--- src/rtl/iram_controller.sv ---
// Instruction-cache refill controller: on a miss, fetches one aligned line
// from IRAM and streams the words back to the fetch unit in order.
module iram_controller #(
   parameter int PC_SIZE    = 32,
   parameter int WORD_W     = 32,
   parameter int LINE_WORDS = 4
) (
   input  logic                          clk,
   input  logic                          rst,
   input  logic                          miss_cache,
   input  logic [PC_SIZE-1:0]            ram_address,
   output logic [WORD_W-1:0]             mem_word,
   output logic                          word_ready,
   output logic [$clog2(LINE_WORDS)-1:0] word_offset,
   output logic                          refill_done,
   output logic                          busy,
   output logic                          ram_rd_en,
   output logic [PC_SIZE-1:0]            ram_rd_addr,
   input  logic                          ram_rdy,
   input  logic [WORD_W-1:0]             ram_rd_data,
   input  logic                          ram_rd_valid
);

   localparam int OW = $clog2(LINE_WORDS);
   localparam int CW = OW + 1;
   localparam logic [CW-1:0]      LAST      = CW'(LINE_WORDS);
   localparam logic [PC_SIZE-1:0] LINE_MASK = PC_SIZE'(LINE_WORDS * 4 - 1);

   typedef enum logic [1:0] {IDLE, ISSUE, DRAIN, DONE} state_t;

   state_t             state;
   logic [PC_SIZE-1:0] base;
   logic [CW-1:0]      req_cnt;
   logic [CW-1:0]      rsp_cnt;
   logic [CW-1:0]      req_nxt;
   logic [PC_SIZE-1:0] miss_base;
   logic               fire;
   logic               rsp_ok;

   assign req_nxt   = req_cnt + 1'b1;
   assign miss_base = ram_address & ~LINE_MASK;
   assign fire      = ram_rd_en & ram_rdy;
   // Responses only count while a refill is in flight and the line is not yet full.
   assign rsp_ok    = ram_rd_valid && (state == ISSUE || state == DRAIN) && (rsp_cnt < LAST);

   // Refill FSM, request/response counters and all registered outputs.
   always_ff @(posedge clk or posedge rst) begin
      if (rst) begin
         state       <= IDLE;
         base        <= '0;
         req_cnt     <= '0;
         rsp_cnt     <= '0;
         mem_word    <= '0;
         word_ready  <= 1'b0;
         word_offset <= '0;
         refill_done <= 1'b0;
         busy        <= 1'b0;
         ram_rd_en   <= 1'b0;
         ram_rd_addr <= '0;
      end else begin
         word_ready  <= 1'b0;
         refill_done <= 1'b0;
         case (state)
            IDLE: begin
               if (miss_cache) begin
                  base        <= miss_base;
                  req_cnt     <= '0;
                  rsp_cnt     <= '0;
                  ram_rd_en   <= 1'b1;
                  ram_rd_addr <= miss_base;
                  busy        <= 1'b1;
                  state       <= ISSUE;
               end
            end
            ISSUE: begin
               if (fire) begin
                  req_cnt <= req_nxt;
                  if (req_nxt == LAST) begin
                     ram_rd_en <= 1'b0;
                     state     <= DRAIN;
                  end else begin
                     ram_rd_addr <= base + (PC_SIZE'(req_nxt) << 2);
                  end
               end
            end
            DRAIN: begin
               if (rsp_cnt == LAST) begin
                  refill_done <= 1'b1;
                  state       <= DONE;
               end
            end
            DONE: begin
               busy  <= 1'b0;
               state <= IDLE;
            end
            default: state <= IDLE;
         endcase
         if (rsp_ok) begin
            mem_word    <= ram_rd_data;
            word_offset <= rsp_cnt[OW-1:0];
            word_ready  <= 1'b1;
            rsp_cnt     <= rsp_cnt + 1'b1;
         end
      end
   end

endmodule

--- config.mk ---
export PLATFORM = ihp-sg13g2
export DESIGN_NAME = iram_controller
export DESIGN_NICKNAME = d
export VERILOG_FILES = /design/src/rtl/iram_controller.sv
export SDC_FILE = /design/constraint.sdc
export NUM_CORES = 1
export LEC_CHECK = 0
export BUFFER_PORTS_ARGS = -buffer_cell sg13g2_buf_4
export CORE_MARGIN = 18
export CORE_UTILIZATION = 56
export CTS_CLUSTER_SIZE = 5
export DETAILED_ROUTE_END_ITERATION = 10
export PLACE_DENSITY = 0.95
export SYNTH_ARGS = -nofsm -noshare
export SYNTH_HDL_FRONTEND = slang
export SYNTH_SLANG_ARGS = --single-unit
--- constraint.sdc ---
create_clock -name clk -period 2.98 [get_ports clk]
set_input_delay 0 -clock clk [delete_from_list [all_inputs] [get_ports clk]]
set_output_delay 0 -clock clk [all_outputs]
set_load 0.01 [all_outputs]
==> results of run 1 <==
## cell usage after synthesis
cell type / count
dfrbpq_1: 104
mux2_1: 63
o21ai_1: 40
a22oi_1: 23
nand2_1: 18
xnor2_1: 14
nand3_1: 12
buf_2: 11
xor2_1: 11
a21oi_1: 10
and2_1: 10
a21o_1: 9
nor2_1: 9
inv_1: 8
nand2b_1: 8
buf_1: 7
nor3_1: 7
nor2b_1: 6
and4_1: 4
buf_8: 4
buf_4: 3
nand4_1: 3
and3_1: 2
nand3b_1: 2
nor4_1: 2
a21oi_2: 1
nor2_2: 1
or2_1: 1
tielo: 1
## layer usage
layer,global-route usage (%),routed length [um],vias up
Metal1,-,-,1944
Metal2,29.74,11200,1895
Metal3,15.83,8859,98
Metal4,0.1953,572,0
Metal5,0,0,-
## metrics by stage
step                      util [%]  setup WS [ns]
after floorplan                  -         0.9837
after global placement       70.57          1.259
after detailed placement     70.57          1.190
after CTS                    80.42          1.183
after global routing         80.42          1.036
final                        80.42          1.184
## where the power goes
group / total [mW] / switching, mW / internal (mW)
Clock: 0.763 / 0.349 / 0.413
Sequential: 3.18 / 0.348 / 2.83
Combinational: 1.95 / 0.864 / 1.08
## cell families after synthesis
logic type	synth area share, %
buffers and inverters	3.887
XOR/XNOR	4.249
AND/OR/NAND/NOR	9.007
flip-flops	59.65
multiplexers	13.38
AO/OA/AOI/OAI	9.740
other	0.08497
## what timing repair did
action                                 4_1_cts  5_1_grt
setup buffers                                0        0
hold buffers                                63        0
endpoints found under the hold margin       96        0
## worst max path at each step
stage	from	endpoint	slack [ns]
global placement	ram_rd_en$_DFFE_PP0P_	base[26]$_DFFE_PP0P_	1.26
CTS	ram_rd_en$_DFFE_PP0P_	base[26]$_DFFE_PP0P_	1.18
finish	ram_rd_en$_DFFE_PP0P_	base[26]$_DFFE_PP0P_	1.18
global route	state[0]$_DFFE_PP0P_	base[26]$_DFFE_PP0P_	1.04
floorplan	rst	base[10]$_DFFE_PP0P_	0.98
detailed placement	ram_rd_en$_DFFE_PP0P_	base[26]$_DFFE_PP0P_	1.19
## registers in the layout, summed over array words and instances (netlist names)
name / count
ram_rd_addr: 30
rsp_cnt: 3
ram_rd_en: 1
word_ready: 1
mem_word: 32
word_offset: 2
req_cnt: 3
busy: 1
refill_done: 1
state: 2
base: 28
## critical path: stages (launching register included)
cell and delay [ns]:
dfrbpq_1 0.22, nand3_1 0.09, a21o_1 0.19, a21o_1 0.20, nor2_2 0.17, buf_1 0.20
buf_1 0.19, buf_1 0.21, mux2_1 0.20
## final cells by class
class	count	area (sq um)	area share, %
Sequential cell	104	5095	42.62
Timing Repair Buffer	238	3257	27.25
Multi-Input combinational cell	256	3108	26.00
Clock buffer	17	391.9	3.279
Clock inverter	8	43.55	0.3643
Inverter	8	43.55	0.3643
Tie cell	2	14.52	0.1214
==> key figures, run 1 <==
Global route
  – Initial antenna violation count: 0
  – GR Util All Layers: 11.01%
  – Largest net degree at the start of global routing: 17
  – Vias in the first global route: 4105
  – Total global routing overflow: 0
  – First-pass GRT wire length: about 32000 um

Synth
  – Mapped Area: between 0.008 and 0.009 sq mm
  – Synthesized flop and latch total: about 100
  – Largest cells by area after synthesis: dfrbpq_1 (60%), mux2_1 (13%), o21ai_1 (4.2%)
  – Sequential share of the synthesized area: between 50% and 60%
  – Cells after Synth: 394
  – Netlist cell types: 29
  – Synth warn: 1
  – Yosys top cell area share: roughly three fifths
  – Leading area contributor after synthesis: dfrbpq_1
  – Syn_area_per_cell: around 22 sq um

Timing
  – Crit share post-route: 60.28%
  – Final hold slack: between 0.08 and 0.09 ns
  – Fin Setup TNS: 0 ns
  – Final setup viols: 0
  – F_max: 0.5567 GHz
  – Max-fanout violation count: 1
  – Slew @ Worst Pin: approximately 0.42 ns
  – Unrepaired setup endpoints after global routing: no
  – Minimum clock period: about 1.8 ns
  – Slew Viols, Final: 0
  – Slew Limit Headroom: a little over four fifths
  – Final hold viol count: 0
  – Clk_skew: a little over 0.006 ns

Min path
  – Cells on Worst Hold Path: 4
  – Worst Hold End: mem_word[20]$_DFFE_PP0P_
  – Min-delay src: ram_rd_valid
  – Hold Crit Class: input pin to flip-flop

Floorplanning
  – Die Area: between 0.02 and 0.03 sq mm
  – Well tap count: 0
  – Initial Util: 57.47%
  – Die W: about 160 um
  – Core Area: around 0.015 sq mm
  – Chip height: roughly 160 um
  – I/O pin total: about 140
  – Row count: 32

Layout
  – Final non-filler cell total: ~630
  – Number of fillers in the final layout: 471
  – Commonest non-fill, non-tap cell in the layout: buf_4
  – Layout cell share with drive strength beyond 1: between 20% and 30%
  – Post-route cell area: 0.01195 sq mm
  – Layout Area Growth over Synthesis: 39.93%
  – Nets: just under 700
  – Number of diodes: 0
  – Most frequent cells in the layout: buf_4 (133), dfrbpq_1 (104), mux2_1 (63), dlygate4sd3_1 (63), buf_1 (43)

Run
  – Number of max-cap violations: 0

Setup path
  – CP Max Fanout: 8
  – Worst-case reg-to-reg path depth: 8
  – R2r setup slk: about 1.2 ns
  – Worst R2R Start: ram_rd_en$_DFFE_PP0P_
  – Startpoint Class: flip-flop
  – RR Endpoint: base[26]$_DFFE_PP0P_
  – Crit path required time: 3.20 ns
  – Crit Path Class: flip-flop to flip-flop
  – WP data arrival: 2.01 ns
  – Crit. End Element: flip-flop

Routing
  – Routed wire per std cell: 32.59 um
  – DRC errors left: 0
  – Routed Antenna Nets: 0
  – DRT iter0 DRCs: 240
  – DRT Pass-1 Iters: 4
  – Routed vias: between 3k and 4k
  – Vias/cell: 6.220
  – Final wirelength: 20630 um

Pwr
  – Total Power: 5.891 mW
  – Leakage Power: approximately 310 nW
  – Power Dens Cells: 492.8 mW/mm^2
  – Max IR drop VDD: 0.007240 V

Clocking
  – Num CTS Buffers: 17
  – Max clock buf depth: 2
  – CTS tree: done
  – # resized after CTS: 0
  – Htree depth: 4
  – Reg clk slew, reported paths: around 0.040 ns
  – Sinks on Clock Net: between 100 and 150
  – Clock Latency Late Sink: about 0.34 ns
  – Root Buffer: buf_4

Place
  – Routability cong.: 0.5718
  – DP HPWL: 13780 um
  – Dpl cell area: between 0.01 and 0.015 sq mm
  – # port buffers: 132
  – DP Cell Count: about 550

Outcome
  – Outcome: finished with violations
  – Violated checks: fanout limit
Note: power is estimated with default switching activity, not from simulation.
==> run 2: changes to the inputs <==
Settings changed: CORE_UTILIZATION 56 to 48, PLACE_DENSITY 0.95 to 0.9.
Clock period 2.98 ns to 1.55 ns, I/O delays scaled along.
==> run 2 against run 1 <==
  * The flow still finishes with violations (fanout limit)
  * Sequential share of layout area is 0.70 points lower
  * Sequential cell count stayed put
  * First-iteration DRC count is 41% lower
  * Critical path depth is 2 lower
==> key figures, run 2 (same netlist as run 1, synthesis figures left out) <==
Clocking
  – Htree depth: 4 (unchanged)
  – Reg clk slew, reported paths: 0.04 ns (about the same)
  – CTS tree: done (unchanged)
  – Clock Latency Late Sink: 0.33 ns (was 0.34 ns)
  – Num CTS Buffers: 17 (unchanged)
  – Root Buffer: buf_4 (unchanged)
  – Sinks on Clock Net: 104 (unchanged)
  – Max clock buf depth: 2 (unchanged)

Timing
  – Crit share post-route: 91.86% (was 60.28%)
  – Slew Viols, Final: 0 (unchanged)
  – F_max: 0.7024 GHz (was 0.5567 GHz)
  – Final setup viols: 0 (unchanged)
  – Final hold viol count: 0 (unchanged)
  – Minimum clock period: 1.424 ns (was 1.796 ns)
  – Clk_skew: 0.005393 ns (was 0.006146 ns)
  – Fin Setup TNS: 0 ns (unchanged)
  – Max-fanout violation count: 1 (unchanged)
  – Slew @ Worst Pin: 0.3014 ns (was 0.4195 ns)
  – Final hold slack: 0.03757 ns (was 0.08624 ns)
  – Unrepaired setup endpoints after global routing: no (unchanged)
  – Slew Limit Headroom: 87.98% (was 83.27%)
  – Final worst slack: 0.1262 ns (was 1.184 ns)

Floorplanning
  – Die W: 169.4 um (was 159.5 um)
  – Initial Util: 48.56% (was 57.47%)
  – Core Area: 0.01759 sq mm (was 0.01486 sq mm)
  – Die Area: 0.02870 sq mm (was 0.02544 sq mm)
  – Row count: 35 (was 32)
  – Well tap count: 0 (unchanged)
  – I/O pin total: 139 (unchanged)
  – Chip height: 169.4 um (was 159.5 um)

Routing
  – DRT iter0 DRCs: 142 (was 240)
  – Final wirelength: 19620 um (was 20630 um)
  – Routed Antenna Nets: 0 (unchanged)
  – Routed vias: 3874 (was 3937)
  – Routed wire per std cell: 30.18 um (was 32.59 um)
  – Vias/cell: 5.960 (was 6.220)
  – DRT Pass-1 Iters: 4 (unchanged)
  – DRC errors left: 0 (unchanged)

Layout
  – Nets: 713 (was 696)
  – Layout cell share with drive strength beyond 1: 25.23% (was 23.85%)
  – Most frequent cells in the layout: buf_4 (140), dfrbpq_1 (104), mux2_1 (63), dlygate4sd3_1 (63), buf_1 (48) (was buf_4 (133), dfrbpq_1 (104), mux2_1 (63), dlygate4sd3_1 (63), buf_1 (43))
  – Largest reg by FF count: mem_word (unchanged)
  – Number of fillers in the final layout: 732 (was 471)
  – Max reg flops: 32 (unchanged)
  – Layout Area Growth over Synthesis: 42.27% (was 39.93%)
  – Number of diodes: 0 (unchanged)
  – Commonest non-fill, non-tap cell in the layout: buf_4 (unchanged)
  – Multi-input logic area: 0.003108 sq mm (unchanged)
  – Finished Core Util: 69.09% (was 80.42%)
  – Largest registers: mem_word (32), ram_rd_addr (30), base (28) (unchanged)
  – FF/Latch Area: 0.005095 sq mm (unchanged)

Place
  – Place WS: 0.07948 ns (was 1.190 ns)
  – # port buffers: 132 (unchanged)
  – Routability cong.: 0.5199 (was 0.5718)
  – DP HPWL: 13990 um (was 13780 um)

Run
  – Number of max-cap violations: 0 (unchanged)

Setup path
  – CP Max Fanout: 8 (unchanged)
  – Crit. End Element: flip-flop (unchanged)
  – Worst-case reg-to-reg path depth: 6 (was 8)
  – Crit path buf inv count: 0 (was 3)
  – Worst R2R Start: req_cnt[0]$_DFFE_PP0P_ (was ram_rd_en$_DFFE_PP0P_)
  – Crit-path leading delay family: simple AND/OR/NAND/NOR gates (was buffers and inverters)
  – CP max-delay cell: nand4_1 (was dfrbpq_1)
  – Startpoint Class: flip-flop (unchanged)
  – R2r setup slk: 0.13 ns (was 1.18 ns)
  – WP data arrival: 1.64 ns (was 2.01 ns)
  – Largest stage delay on the critical path: 0.31 ns (was 0.22 ns)
  – Crit path required time: 1.76 ns (was 3.20 ns)
  – Cell Chain, Critical Path: and2_1 > mux2_1 > nand4_1 > nor3_1 > xnor2_1 > o21ai_1 (was nand3_1 > a21o_1 > a21o_1 > nor2_2 > buf_1 > buf_1 > buf_1 > mux2_1)
  – RR Endpoint: ram_rd_addr[23]$_DFFE_PP0P_ (was base[26]$_DFFE_PP0P_)
  – Crit Path Class: flip-flop to flip-flop (unchanged)

Pwr
  – Total Power: 11.34 mW (was 5.891 mW)
  – Power Dens Cells: 933.1 mW/mm^2 (was 492.8 mW/mm^2)
  – Leakage Power: 461.2 nW (was 313.0 nW)
  – Max IR drop VDD: 0.01177 V (was 0.007240 V)

Global route
  – First-pass GRT wire length: 30090 um (was 31730 um)
  – Initial antenna violation count: 0 (unchanged)
  – Largest net degree at the start of global routing: 17 (unchanged)
  – GR Util All Layers: 9.251% (was 11.01%)
  – Vias in the first global route: 4082 (was 4105)
  – Total global routing overflow: 0 (unchanged)

Min path
  – Hold Crit Class: input pin to flip-flop (unchanged)
  – Min-delay src: ram_rd_valid (unchanged)
  – Worst Hold End: word_ready$_DFF_PP0_ (was mem_word[20]$_DFFE_PP0P_)
  – Cells on Worst Hold Path: 4 (unchanged)

Outcome
  – Outcome: finished with violations (unchanged)
  – Violated checks: fanout limit (unchanged)
==> run 2: changes by cell type in the layout (fill, tap and decap cells not counted), sizes merged <==
cell  before  now
buf      192  209
==> run 2: final cells by class <==
type	count	share of cell area, %
flip-flops and latches	104	41.92
repair buffers	255	28.43
multi-input cells	256	25.57
clock buffers	17	3.225
inverters	8	0.3732
clock inverters	8	0.3583
tie cells	2	0.1194
==> run 2: timing repair <==
action                                  CTS  global route
setup buffers                             0             2
endpoints found under the setup margin    0            10
gates resized for setup                   0             2
hold buffers                             63             0
hold endpoints to repair                 96             0
==> run 2: report_power, final <==
part | internal, mW | switching (mW) | total, mW
clock network | 0.794 | 0.656 | 1.45
registers | 5.45 | 0.615 | 6.06
logic | 2.19 | 1.64 | 3.83
==> run 2: stage by stage <==
| stage | instances | cell area, sq um |
|---|---|---|
| floorplan | 395 | 8551 |
| global placement | 560 | 10660 |
| detailed placement | 560 | 10660 |
| CTS | 648 | 12130 |
| global route | 650 | 12150 |
| finish | 650 | 12150 |
==> run 2: worst max path at each step <==
stage                      startpoint                          end  cells past startpoint  slack, ns
2_1_floorplan   ram_rd_en$_DFFE_PP0P_         base[26]$_DFFE_PP0P_                      8       0.31
3_3_place_gp   req_cnt[0]$_DFFE_PP0P_  ram_rd_addr[31]$_DFFE_PP0P_                      6       0.14
3_5_place_dp   req_cnt[0]$_DFFE_PP0P_  ram_rd_addr[21]$_DFFE_PP0P_                      8       0.08
4_1_cts        req_cnt[0]$_DFFE_PP0P_  ram_rd_addr[21]$_DFFE_PP0P_                      8       0.06
5_1_grt        req_cnt[0]$_DFFE_PP0P_  ram_rd_addr[23]$_DFFE_PP0P_                      6       0.02
6_report       req_cnt[0]$_DFFE_PP0P_  ram_rd_addr[23]$_DFFE_PP0P_                      6       0.13
==> run 2: worst register-to-register path, stage by stage, from the launching register on <==
cell and delay [ns]:
dfrbpq_1 0.26, and2_1 0.16, mux2_1 0.21, nand4_1 0.31
nor3_1 0.17, xnor2_1 0.12, o21ai_1 0.07
==> run 2: metal layers <==
layer / global-route usage (%) / up-vias / wire length [um]
Metal1: - / 1988 / -
Metal3: 14.01 / 76 / 8663
Metal4: 0.3672 / 0 / 497
Metal5: 0 / - / 0
Metal2: 23.84 / 1810 / 10450
==> run 3: changes to the inputs <==
Settings changed: ABC_AREA set to 1, RECOVER_POWER set to 100.
==> run 3 against run 2 <==
  * The run ends with fanout limit, setup timing unresolved
  * Combinational power shrank 69%
  * Total power is 38% lower
  * Synthesized area is 0.45% lower
  * Sequential share of layout area shrank 0.60 points
  * Synthesized cell count rose by 20%
  * Routed wire length is 6.3% higher
  * Maximum frequency shrank 40%
  * Die area down 0.35%
  * Global-route usage up 0.61 points
  * Critical path type unchanged
  * Critical endpoint is now ram_rd_addr[31]$_DFFE_PP0P_
  * Largest power group unchanged
  * Highest routed layer unchanged
==> key figures, run 3 <==
Outcome
  – Outcome: finished with violations (unchanged)
  – Violated checks: fanout limit, setup timing (was fanout limit)

Layout
  – Most frequent cells in the layout: buf_1 (134), dfrbpq_1 (101), inv_1 (71) (was buf_4 (140), dfrbpq_1 (104), mux2_1 (63), dlygate4sd3_1 (63), buf_1 (48))
  – Final non-filler cell total: 771 (was 650)
  – Layout cell share with drive strength beyond 1: 15.56% (was 25.23%)
  – Largest registers: mem_word (32), ram_rd_addr (30), base (28) (unchanged)
  – Nets: 827 (was 713)
  – Commonest non-fill, non-tap cell in the layout: buf_1 (was buf_4)
  – Layout Area Growth over Synthesis: 45.15% (was 42.27%)
  – Finished Core Util: 72.50% (was 69.09%)
  – Largest reg by FF count: mem_word (unchanged)
  – Number of diodes: 0 (unchanged)
  – Max reg flops: 32 (unchanged)

Clocking
  – Num CTS Buffers: 17 (unchanged)
  – Root Buffer: buf_4 (unchanged)
  – Max clock buf depth: 2 (unchanged)
  – Sinks on Clock Net: 104 (unchanged)
  – CTS tree: done (unchanged)
  – Clock Latency Late Sink: 0.34 ns (was 0.33 ns)
  – Htree depth: 4 (unchanged)
  – Reg clk slew, reported paths: 0.04 ns (about the same)

Synth
  – Syn_area_per_cell: 18.06 sq um (was 21.68 sq um)
  – Synth Flop Type: dfrbpq_1 (unchanged)
  – Mapped Area: 0.008504 sq mm (was 0.008542 sq mm)
  – Yosys top cell area share: 59.91% (was 59.65%)
  – Largest cells by area after synthesis: dfrbpq_1 (60%), mux2_1 (7.9%), o21ai_1 (6.0%) (was dfrbpq_1 (60%), mux2_1 (13%), o21ai_1 (4.2%))
  – Synth top cells by count: dfrbpq_1 (104), inv_1 (66), o21ai_1 (56) (was dfrbpq_1 (104), mux2_1 (63), o21ai_1 (40))
  – Synthesized flop and latch total: 104 (unchanged)
  – Synth warn: 1 (unchanged)
  – Cells after Synth: 471 (was 394)
  – Most common cell in the netlist: dfrbpq_1 (unchanged)
  – Netlist cell types: 24 (was 29)
  – Sequential share of the synthesized area: 59.91% (was 59.65%)
  – Leading area contributor after synthesis: dfrbpq_1 (unchanged)

Run
  – Number of max-cap violations: 0 (unchanged)

Routing
  – DRT iter0 DRCs: 306 (was 142)
  – Routed Antenna Nets: 0 (unchanged)
  – Routed vias: 4516 (was 3874)
  – DRT Pass-1 Iters: 4 (unchanged)
  – Final wirelength: 20850 um (was 19620 um)
  – Vias/cell: 5.857 (was 5.960)
  – Routed wire per std cell: 27.04 um (was 30.18 um)
  – DRC errors left: 0 (unchanged)

Global route
  – Vias in the first global route: 4615 (was 4082)
  – GR Util All Layers: 9.861% (was 9.251%)
  – Largest net degree at the start of global routing: 17 (unchanged)
  – First-pass GRT wire length: 32360 um (was 30090 um)
  – Initial antenna violation count: 0 (unchanged)
  – Total global routing overflow: 0 (unchanged)

Place
  – Routability cong.: 0.5148 (was 0.5199)
  – DP Cell Count: 665 (was 560)
  – DP HPWL: 15260 um (was 13990 um)
  – Place WS: -0.7152 ns (was 0.07948 ns)
  – # port buffers: 132 (unchanged)

Pwr
  – Leakage Power: 406.0 nW (was 461.2 nW)
  – Power Dens Cells: 567.5 mW/mm^2 (was 933.1 mW/mm^2)
  – Total Power: 7.005 mW (was 11.34 mW)
  – Max IR drop VDD: 0.008172 V (was 0.01177 V)

Setup path
  – Startpoint Class: flip-flop (unchanged)
  – Crit. End Element: flip-flop (unchanged)
  – CP Max Fanout: 5 (was 8)
  – WP data arrival: 2.59 ns (was 1.64 ns)
  – Crit path required time: 1.77 ns (was 1.76 ns)
  – Crit Path Class: flip-flop to flip-flop (unchanged)

Timing
  – Final worst slack: -0.8170 ns (was 0.1262 ns)
  – Slew Limit Headroom: 90.47% (was 87.98%)
  – Final hold viol count: 0 (unchanged)
  – Slew @ Worst Pin: 0.2389 ns (was 0.3014 ns)
  – F_max: 0.4225 GHz (was 0.7024 GHz)
  – Minimum clock period: 2.367 ns (was 1.424 ns)
  – Final setup viols: 18 (was 0)
  – Crit share post-route: 152.7% (was 91.86%)
  – Final hold slack: 0.02616 ns (was 0.03757 ns)
  – Clk_skew: 0.007175 ns (was 0.005393 ns)
  – Slew Viols, Final: 0 (unchanged)
  – Max-fanout violation count: 1 (unchanged)
  – Unrepaired setup endpoints after global routing: yes (was no)

Min path
  – Hold Crit Class: input pin to flip-flop (unchanged)

Floorplanning
  – Core Area: 0.01703 sq mm (was 0.01759 sq mm)
  – Chip height: 169.1 um (was 169.4 um)
  – Die Area: 0.02860 sq mm (was 0.02870 sq mm)
  – Die W: 169.1 um (was 169.4 um)
  – I/O pin total: 139 (unchanged)
  – Initial Util: 49.95% (was 48.56%)
  – Well tap count: 0 (unchanged)
  – Row count: 34 (was 35)
[run 3: cell families after synthesis]
group           synth area share (%)
flops                          59.91
mux                            7.894
simple gates                   11.18
buf+inv                        6.444
compound gates                 12.44
other cells                  0.08535
xor+xnor                       2.048
[run 3: cell type report]
type                       count  area, sq um
clock buffer                  24        442.7
clock inverter                 8        43.55
fill                         693         4683
inverter                      67        375.6
multi-input combinational    276         2965
sequential                   104         5100
tie                            2        14.52
timing repair buffer         290         3402
[run 3: layer usage]
layer | track usage [%] | up-vias | wire length, um
Metal5 | 0 | - | 0
Metal2 | 28.34 | 2109 | 12100
Metal4 | 0.2233 | 0 | 1002
Metal3 | 12.80 | 177 | 7745
Metal1 | - | 2230 | -
[run 3: what timing repair did]
item,CTS,global route
gates resized for setup,19,13
pin swaps,5,3
endpoints found under the hold margin,91,0
hold buffers,62,0
setup buffers,48,9
endpoints found under the setup margin,17,21
[run 3: worst paths after layout]
| path | start | endpoint | slack, ns | cells after the start |
|---|---|---|---|---|
| worst min-delay path | ram_rd_valid | rsp_cnt[0]$_DFFE_PP0P_ | 0.03 | 6 |
| min in group asynchronous | rst | ram_rd_addr[20]$_DFFE_PP0P_ | 0.51 | 3 |
| worst max-delay path | req_cnt[2]$_DFFE_PP0P_ | ram_rd_addr[31]$_DFFE_PP0P_ | -0.82 | 18 |
| worst max register to register | req_cnt[2]$_DFFE_PP0P_ | ram_rd_addr[31]$_DFFE_PP0P_ | -0.82 | 18 |
| max in group asynchronous | rst | base[28]$_DFFE_PP0P_ | 0.51 | 5 |
| worst min register to register | ram_rd_addr[21]$_DFFE_PP0P_ | ram_rd_addr[21]$_DFFE_PP0P_ | 0.29 | 2 |
[run 3: per-stage QoR]
stage / area (sq um) / TNS, ns
final: 12340 / -7.835
after global routing: 12340 / -10.99
after CTS: 12700 / -10.04
after detailed placement: 10880 / -6.895
after global placement: 10870 / -5.511
after floorplan: 8524 / -8.163
[run 3: worst max-delay path, cell delays in order (launching register included)]
cell and delay, ns:
dfrbpq_2 0.19, inv_4 0.03, nand3_1 0.12, nand2_2 0.06, nand4_1 0.13, nor3_2 0.11
nand4_1 0.16, nor3_2 0.11, nand4_1 0.17, nor3_2 0.15, nand4_1 0.16, nor3_2 0.11
nand4_1 0.17, nor3_2 0.18, nand3_1 0.15, nand2_1 0.05, nand3_1 0.10, nand2_2 0.06
nand2_2 0.05
[run 3: where the power goes]
part           internal (mW)  total, mW  switching, mW
clock network          0.845       1.52          0.674
registers               4.15       4.31          0.158
logic                  0.690       1.18          0.488
total                   5.68       7.00           1.32
